**src/rtl/top_addsub.sv**
```systemverilog
// top_addsub: registered 4-bit two's-complement adder/subtractor with
// carry, zero and overflow flags. One operation per clock, no backpressure.
// Optional build macro TOP_ADDSUB_INREG_EN adds an input register stage,
// raising latency from 1 to 2 cycles without changing any result or flag.
module top_addsub (
    input  logic       clk,
    input  logic       rst,
    input  logic       in_valid,
    input  logic       sub_add,
    input  logic [3:0] a,
    input  logic [3:0] b,
    output logic [3:0] result,
    output logic       carry,
    output logic       zero,
    output logic       overflow,
    output logic       out_valid
);

    // Operands as seen by the arithmetic stage
    logic       op_valid;
    logic       op_sub;
    logic [3:0] op_a;
    logic [3:0] op_b;

`ifdef TOP_ADDSUB_INREG_EN
    logic       in_valid_q, in_valid_d;
    logic       sub_add_q,  sub_add_d;
    logic [3:0] a_q,        a_d;
    logic [3:0] b_q,        b_d;

    // Input stage: capture operands every cycle; in_valid travels alongside
    always_comb begin
        in_valid_d = in_valid;
        sub_add_d  = sub_add;
        a_d        = a;
        b_d        = b;
    end

    // Input stage register, cleared by reset like the output stage
    always_ff @(posedge clk or posedge rst) begin
        if (rst) begin
            in_valid_q <= 1'b0;
            sub_add_q  <= 1'b0;
            a_q        <= '0;
            b_q        <= '0;
        end else begin
            in_valid_q <= in_valid_d;
            sub_add_q  <= sub_add_d;
            a_q        <= a_d;
            b_q        <= b_d;
        end
    end

    assign op_valid = in_valid_q;
    assign op_sub   = sub_add_q;
    assign op_a     = a_q;
    assign op_b     = b_q;
`else
    assign op_valid = in_valid;
    assign op_sub   = sub_add;
    assign op_a     = a;
    assign op_b     = b;
`endif

    logic [3:0] nb;
    logic [4:0] sum;
    logic       ovf;

    // Arithmetic: subtract adds the 4-bit two's complement of b, so b=0
    // yields nb=0 and carry=0 (no carry-in trick that would set it)
    always_comb begin
        nb  = op_sub ? (~op_b + 4'd1) : op_b;
        sum = {1'b0, op_a} + {1'b0, nb};
        if (op_sub)
            ovf = (op_a[3] != op_b[3]) && (sum[3] != op_a[3]);
        else
            ovf = (op_a[3] == op_b[3]) && (sum[3] != op_a[3]);
    end

    logic [3:0] result_q, result_d;
    logic       carry_q,  carry_d;
    logic       zero_q,   zero_d;
    logic       ovf_q,    ovf_d;
    logic       out_valid_q, out_valid_d;

    // Output next-state: load on an accepted operation, otherwise hold
    always_comb begin
        result_d    = result_q;
        carry_d     = carry_q;
        zero_d      = zero_q;
        ovf_d       = ovf_q;
        out_valid_d = op_valid;
        if (op_valid) begin
            result_d = sum[3:0];
            carry_d  = sum[4];
            zero_d   = ~|sum[3:0];
            ovf_d    = ovf;
        end
    end

    // Output register with asynchronous clear
    always_ff @(posedge clk or posedge rst) begin
        if (rst) begin
            result_q    <= '0;
            carry_q     <= 1'b0;
            zero_q      <= 1'b0;
            ovf_q       <= 1'b0;
            out_valid_q <= 1'b0;
        end else begin
            result_q    <= result_d;
            carry_q     <= carry_d;
            zero_q      <= zero_d;
            ovf_q       <= ovf_d;
            out_valid_q <= out_valid_d;
        end
    end

    assign result    = result_q;
    assign carry     = carry_q;
    assign zero      = zero_q;
    assign overflow  = ovf_q;
    assign out_valid = out_valid_q;

endmodule

```
**config.mk**
```make
export PLATFORM = asap7
export DESIGN_NAME = top_addsub
export DESIGN_NICKNAME = d
export VERILOG_FILES = /design/src/rtl/top_addsub.sv
export SDC_FILE = /design/constraint.sdc
export NUM_CORES = 1
export LEC_CHECK = 0
export ABC_AREA = 1
export ABC_CLOCK_PERIOD_IN_PS = 200
export BUFFER_PORTS_ARGS = -buffer_cell BUFx2_ASAP7_75t_R
export CORE_UTILIZATION = 30
export CORNER = BC
export CTS_CLUSTER_DIAMETER = 30
export DETAILED_ROUTE_END_ITERATION = 7
export GPL_TIMING_DRIVEN = 0
export SETUP_SLACK_MARGIN = 20.0
export SYNTH_ARGS = -nofsm -noshare
export SYNTH_HDL_FRONTEND = slang
export SYNTH_SLANG_ARGS = --single-unit
```
**constraint.sdc**
```tcl
# times in ps, capacitances in fF
create_clock -name clk -period 200 [get_ports clk]
set_input_delay 10 -clock clk [delete_from_list [all_inputs] [get_ports clk]]
set_output_delay 10 -clock clk [all_outputs]
set_load 2 [all_outputs]
```
==> results of run 1 <==
## timing repair
item	in CTS	in global routing
gates cloned	0	0
setup buffers	7	0
endpoints found under the setup margin	3	2
hold buffers	3	0
pin swaps	5	1
endpoints found under the hold margin	9	0
gates resized for setup	12	0
## worst max-delay path, cell delays in order
cell and delay [ps]:
BUFx12f 11, INVx8 4, AOI21x1 8, OA21x2 13
AO21x1 18, FAx1 16, INVx1 12, FAx1 28
FAx1 36, BUFx3 19, NOR2x1 6, AO32x1 18
## cell families after synthesis
logic type               count (synthesis)  share of synthesized area, %
AO/OA/AOI/OAI                           15                          19.2
AND/OR/NAND/NOR                         13                          15.3
flip-flops                               8                          36.6
buffers and inverters                   21                          13.4
other                                    1                         0.527
adder cells (fa/ha/maj)                  3                          7.38
XOR/XNOR                                 4                          7.73
## cell usage in the layout (no fill, tap or decap)
cell type    instances
AND2x2               2
AO21x1               5
AO32x1               1
AOI21x1              4
BUFx12f              3
BUFx2               22
BUFx3                8
DFFASRHQNx1          8
FAx1                 3
INVx1               16
INVx5                1
INVx8                3
NAND2x1              4
NAND2x2              1
NAND3x1              1
NOR2x1               5
OA21x2               1
OAI21x1              4
TIEHIx1              8
XNOR2x2              3
XOR2x2               1
## state kept, by name, summed over array words and instances, names as in the netlist
register	cells
carry	1
result	4
zero	1
out_valid	1
overflow	1
## worst paths after layout
| check | slack, ps | startpoint | end | depth (start not counted) |
|---|---|---|---|---|
| setup / recovery | 14 | b[0] | zero | 12 |
| hold / removal | 3 | rst | result[2] | 3 |
| setup reg to reg | 121 | carry | carry | 2 |
| hold reg to reg | 39 | result[2] | result[2] | 1 |
| max in group asynchronous | 187 | rst | carry | 3 |
| min in group clk | 7 | in_valid | out_valid | 3 |
## layer usage
| metal | track usage, % | vias to the layer above | part of all wire [%] |
|---|---|---|---|
| M1 | - | 255 | - |
| M2 | 7.34 | 291 | 33 |
| M3 | 8.08 | 24 | 48 |
| M4 | 2.03 | 6 | 13 |
| M5 | 3.07 | 0 | 4.7 |
| M6 | 0 | 0 | 0 |
| M7 | 0 | - | 0 |
## per-stage QoR
step	setup slack (ps)	TNS [ps]	utilization [%]	total power, uW	instances
final	13.8	0	48.6	198	142
after global routing	7.45	0	48.6	206	142
after CTS	12.1	0	48.6	199	142
after detailed placement	-49.0	-91.6	42.5	146	129
after global placement	-47.4	-86.2	42.5	146	129
after floorplan	-9.61	-9.61	-	122	72
## cell type report
cell class / count / area (um^2)
clock buffers: 3 / 0.219
plain buffers: 1 / 0.0875
well taps: 38 / 1.11
multi-input cells: 35 / 4.11
inverters: 20 / 1.24
repair buffers: 29 / 2.78
tie cells: 8 / 0.350
flip-flops and latches: 8 / 3.03
fillers: 157 / 13.7
## where the power goes
part	total, uW	switching, uW	internal, uW
registers	65.7	5.31	60.4
logic	92.0	45.3	46.8
clock network	40.1	20.1	20.1
total	198	70.6	127
==> summary.txt, run 1 <==
Die
  • Top-level port count: 20
  • Core box area: 26.6 um^2
  • Die H: 7.26 um
  • Starting Density: 31.2%
  • Die Wd: 7.26 um
  • Cell row count: 19
  • DIE AREA: 52.7 um^2

Clock tree
  • CTS tree: built
  • Inserted Clock Buffers: 3
  • # clock sinks: 8
  • Clock tree buffer depth: 2
  • Number of H-tree levels: 1
  • Clock Latency Late Sink: 27 ps
  • Root buffer cell: BUFx2
  • Clock transition at path regs: 11 ps

Finish
  • Layout area overhead: 55.9%
  • ANT cells: 0
  • Final Cell Area: 12.9 um^2
  • Layout cell share with drive strength beyond 1: 43.3%
  • Fin nets: 121

Detailed routing
  • Antenna Nets Post-Route: 0
  • Initial DRT Pass Iterations: 2
  • Vias/cell: 4.06
  • Detailed Route WL: 148 um
  • DRC: 0
  • M3 WL: 71 um
  • Wire per inst: 1.04 um
  • DRT iter0 DRCs: 16
  • Routed wl M4: 19 um
  • DRT M2 WL: 49 um
  • Via count: 576

Worst setup path
  • CP Max Fanout: 2
  • Crit path DAT: 200 ps
  • Setup Crit Path Kind: primary input to register
  • Crit start category: primary input
  • CP endpoint kind: register
  • WP data required: 214 ps

Placement
  • Port Buffers: 19
  • Post-DP Area: 11.3 um^2
  • RD Place Congestion: 0.457
  • Final HPWL DP: 118 um

Power and ir drop
  • Leak: 0.00672 uW
  • Worst VDD drop: 5.48 mV
  • Pwr Density: 15300 nW/um^2

Logic synthesis
  • Top FF cell, synth: DFFASRHQNx1
  • Unique masters post-synth: 19
  • Share of the synthesized area in the top cell type: 36.6%
  • Post-synth top cells: 18 x INVx1, 8 x DFFASRHQNx1, 5 x AO21x1, 5 x NOR2x1
  • Async SR Flop Fraction: 100%
  • Count leader, synth: INVx1
  • Largest area contributor in the netlist: DFFASRHQNx1
  • FF+latch count, synth: 8
  • Synth warn: 1
  • Area contributors post-synth: DFFASRHQNx1 37%, INVx1 9.5%, FAx1 7.4%, XNOR2x2 5.8%, AOI21x1 5.6%
  • Cell Area, Synth: 8.30 um^2
  • Gate Count Post-Synth: 65
  • Seq/Total Area, Yosys: 36.6%
  • Avg Inst Size Synth: 0.128 um^2

Timing
  • Final hold vios: 0
  • Max_slew headroom: 85.2%
  • Count of endpoints failing setup in the final report: 0
  • Final Max Tran Viols: 0
  • Hold Slack: 2.95 ps
  • RSZ-0062 raised after global routing: yes
  • Final worst path period need: 186 ps
  • Fin crit share: 93.1%
  • Achievable frequency: 5.37 GHz
  • Skew final: 0 ps
  • Worst Tran Pin Value: 47.4 ps

Status
  • Status: complete, no violations

Job
  • Maxcap violations: 0

Global routing
  • Total gr overflow: 0
  • Vias in the first global route: 643
  • First-pass GRT wire length: 266 um
  • Largest net degree at the start of global routing: 9
  • Total track usage: 4.14%

Hold path
  • Min-delay worst type: primary input to asynchronous set/reset pin
(Power assumes the default switching activity.)
==> run 2, diff against run 1 <==
--- a/config.mk
+++ b/config.mk
@@ -10,6 +10,7 @@
 export BUFFER_PORTS_ARGS = -buffer_cell BUFx2_ASAP7_75t_R
 export CORE_UTILIZATION = 30
 export CORNER = BC
+export CTS_BUF_LIST = BUFx4_ASAP7_75t_R
 export CTS_CLUSTER_DIAMETER = 30
 export DETAILED_ROUTE_END_ITERATION = 7
 export GPL_TIMING_DRIVEN = 0
==> run 2 against run 1 <==
- critical path depth unchanged
- critical path type unchanged
- total power grew 7.9%
- global-route usage fell by 0.071 points
- maximum frequency grew 3.6%
- sequential share of layout area decreased by 0.29 points
- sequential power about the same
- first-iteration DRC count is 13% lower
==> summary.txt, run 2 (synthesized netlist as in run 1, its figures left out) <==
Detailed routing
  • DRC: 0 (unchanged)
  • Vias/cell: 4.09 (was 4.06)
  • Via count: 585 (was 576)
  • Detailed Route WL: 146 um (was 148 um)
  • Antenna Nets Post-Route: 0 (unchanged)
  • DRT iter0 DRCs: 14 (was 16)
  • Initial DRT Pass Iterations: 2 (unchanged)
  • Wire per inst: 1.02 um (was 1.04 um)

Die
  • Top-level port count: 20 (unchanged)
  • Die Wd: 7.26 um (unchanged)
  • Starting Density: 31.2% (unchanged)
  • Core box area: 26.6 um^2 (unchanged)
  • Die H: 7.26 um (unchanged)
  • DIE AREA: 52.7 um^2 (unchanged)
  • Cell row count: 19 (unchanged)

Timing
  • Count of endpoints failing setup in the final report: 0 (unchanged)
  • Worst Tran Pin Value: 47.4 ps (about the same)
  • Skew final: 0 ps (unchanged)
  • Max_slew headroom: 85.2% (about the same)
  • Final worst path period need: 180 ps (was 186 ps)
  • RSZ-0062 raised after global routing: yes (unchanged)
  • Final WS setup: 20.3 ps (was 13.8 ps)
  • Fin crit share: 89.8% (was 93.1%)
  • Achievable frequency: 5.57 GHz (was 5.37 GHz)
  • Final hold vios: 0 (unchanged)
  • Hold Slack: 0.605 ps (was 2.95 ps)
  • Final Max Tran Viols: 0 (unchanged)

Finish
  • Layout area overhead: 57.8% (was 55.9%)
  • ANT cells: 0 (unchanged)
  • Most common cell after layout, fill and taps aside: BUFx2 (unchanged)
  • Fin nets: 122 (was 121)
  • Layout cell share with drive strength beyond 1: 43.8% (was 43.3%)
  • Commonest cells after routing, fill and taps aside: 20 x BUFx2, 16 x INVx1, 8 x BUFx3, 8 x DFFASRHQNx1, 8 x TIEHIx1 (was 22 x BUFx2, 16 x INVx1, 8 x BUFx3, 8 x DFFASRHQNx1, 8 x TIEHIx1)
  • Max reg flops: 4 (unchanged)

Placement
  • Port Buffers: 19 (unchanged)
  • Final HPWL DP: 118 um (unchanged)
  • RD Place Congestion: 0.457 (unchanged)
  • Setup WS pre-CTS: -49.0 ps (unchanged)

Global routing
  • Largest net degree at the start of global routing: 9 (unchanged)
  • First-pass GRT wire length: 270 um (was 266 um)
  • Vias in the first global route: 654 (was 643)
  • Total track usage: 4.07% (was 4.14%)
  • Total gr overflow: 0 (unchanged)

Worst setup path
  • WP data required: 220 ps (was 214 ps)
  • RR Endpoint: carry (unchanged)
  • R2R setup slack: 121 ps (about the same)
  • Worst Path Buf+Inv: 4 (unchanged)
  • Setup Crit Path Kind: primary input to register (unchanged)
  • CP Depth: 12 (unchanged)
  • CP endpoint kind: register (unchanged)
  • R2r worst-path depth: 2 (unchanged)
  • Max incr delay on CP: 36 ps (about the same)
  • Slowest CP cell: FAx1 (unchanged)
  • Crit path DAT: 200 ps (about the same)
  • Crit path cell chain: BUFx12f -> INVx8 -> AOI21x1 -> OA21x2 -> AO21x1 -> FAx1 -> INVx1 -> FAx1 -> FAx1 -> BUFx3 -> NOR2x1 -> AO32x1 (unchanged)
  • Crit. Startpoint: b[0] (unchanged)
  • End of the critical path: zero (unchanged)
  • Crit start category: primary input (unchanged)
  • CP Max Fanout: 2 (unchanged)
  • CP delay by family, top: adder cells (unchanged)
  • Reg2reg start: carry (unchanged)
  • Most frequent cell on the critical path: FAx1 (unchanged)

Hold path
  • Min-delay worst type: primary input to register (was primary input to asynchronous set/reset pin)

Power and ir drop
  • Worst VDD drop: 6.23 mV (was 5.48 mV)
  • Pwr Total: 214 uW (was 198 uW)
  • Leak: 0.00687 uW (was 0.00672 uW)
  • Pwr Density: 16300 nW/um^2 (was 15300 nW/um^2)

Clock tree
  • Clock transition at path regs: 9 ps (was 11 ps)
  • # clock sinks: 8 (unchanged)
  • Inserted Clock Buffers: 3 (unchanged)
  • Clock tree buffer depth: 2 (unchanged)
  • Number of H-tree levels: 1 (unchanged)
  • Clock Latency Late Sink: 34 ps (was 27 ps)
  • Root buffer cell: BUFx4 (was BUFx2)
  • CTS tree: built (unchanged)

Status
  • Status: complete, no violations (unchanged)

Job
  • Maxcap violations: 0 (unchanged)
run 2: cell count changes in the layout (fill, tap and decap cells not counted):
cell / delta
BUFx2: -2
BUFx4: +3
run 2: metrics by stage:
step           area (um^2)  util [%]  instances  TNS (ps)
6_report              13.1      49.2        143         0
3_3_place_gp          11.3      42.5        129     -86.2
2_1_floorplan         8.82         -         72     -9.61
5_1_grt               13.1      49.2        143         0
3_5_place_dp          11.3      42.5        129     -91.6
4_1_cts               13.1      49.2        143         0
run 2: worst min path at each step:
stage	start	endpoint	slack, ps	cells past startpoint
6_report	in_valid	out_valid	0.6	3
5_1_grt	in_valid	out_valid	0.3	3
4_1_cts	in_valid	out_valid	0.2	3
3_5_place_dp	in_valid	out_valid	12	1
3_3_place_gp	in_valid	out_valid	12	1
2_1_floorplan	in_valid	out_valid	0.03	0
run 2: power by group:
| part | internal [uW] | switching, uW | total, uW |
|---|---|---|---|
| Combinational | 47.1 | 45.4 | 92.5 |
| Clock | 35.7 | 19.5 | 55.2 |
| Sequential | 60.5 | 5.30 | 65.8 |
run 2: worst reg2reg max path: stages, from the launching register on:
cell	delay, ps
DFFASRHQNx1	44
NOR2x1	10
AO21x1	12
run 2: cell type report:
type | instances | area [um^2]
fill | 154 | 13.5
multi-input combinational | 35 | 4.11
sequential | 8 | 3.03
timing repair buffer | 30 | 2.86
inverter | 20 | 1.24
tap | 38 | 1.11
tie | 8 | 0.350
clock buffer | 3 | 0.306
buffer | 1 | 0.0875
run 2: what timing repair did:
| action | in CTS | in global routing |
|---|---|---|
| pin swaps | 5 | 1 |
| hold endpoints to repair | 9 | 0 |
| setup buffers | 7 | 0 |
| endpoints found under the setup margin | 2 | 1 |
| resized for setup | 12 | 0 |
| hold buffers | 4 | 0 |
run 2: per-layer routing:
layer  routed length (um)  vias to the layer above  track usage [%]
M1                      -                      257                -
M2                     49                      296             7.49
M3                     71                       25             8.20
M4                     20                        7             2.03
M5                      6                        0             2.33
M6                      0                        0                0
M7                      0                        -                0
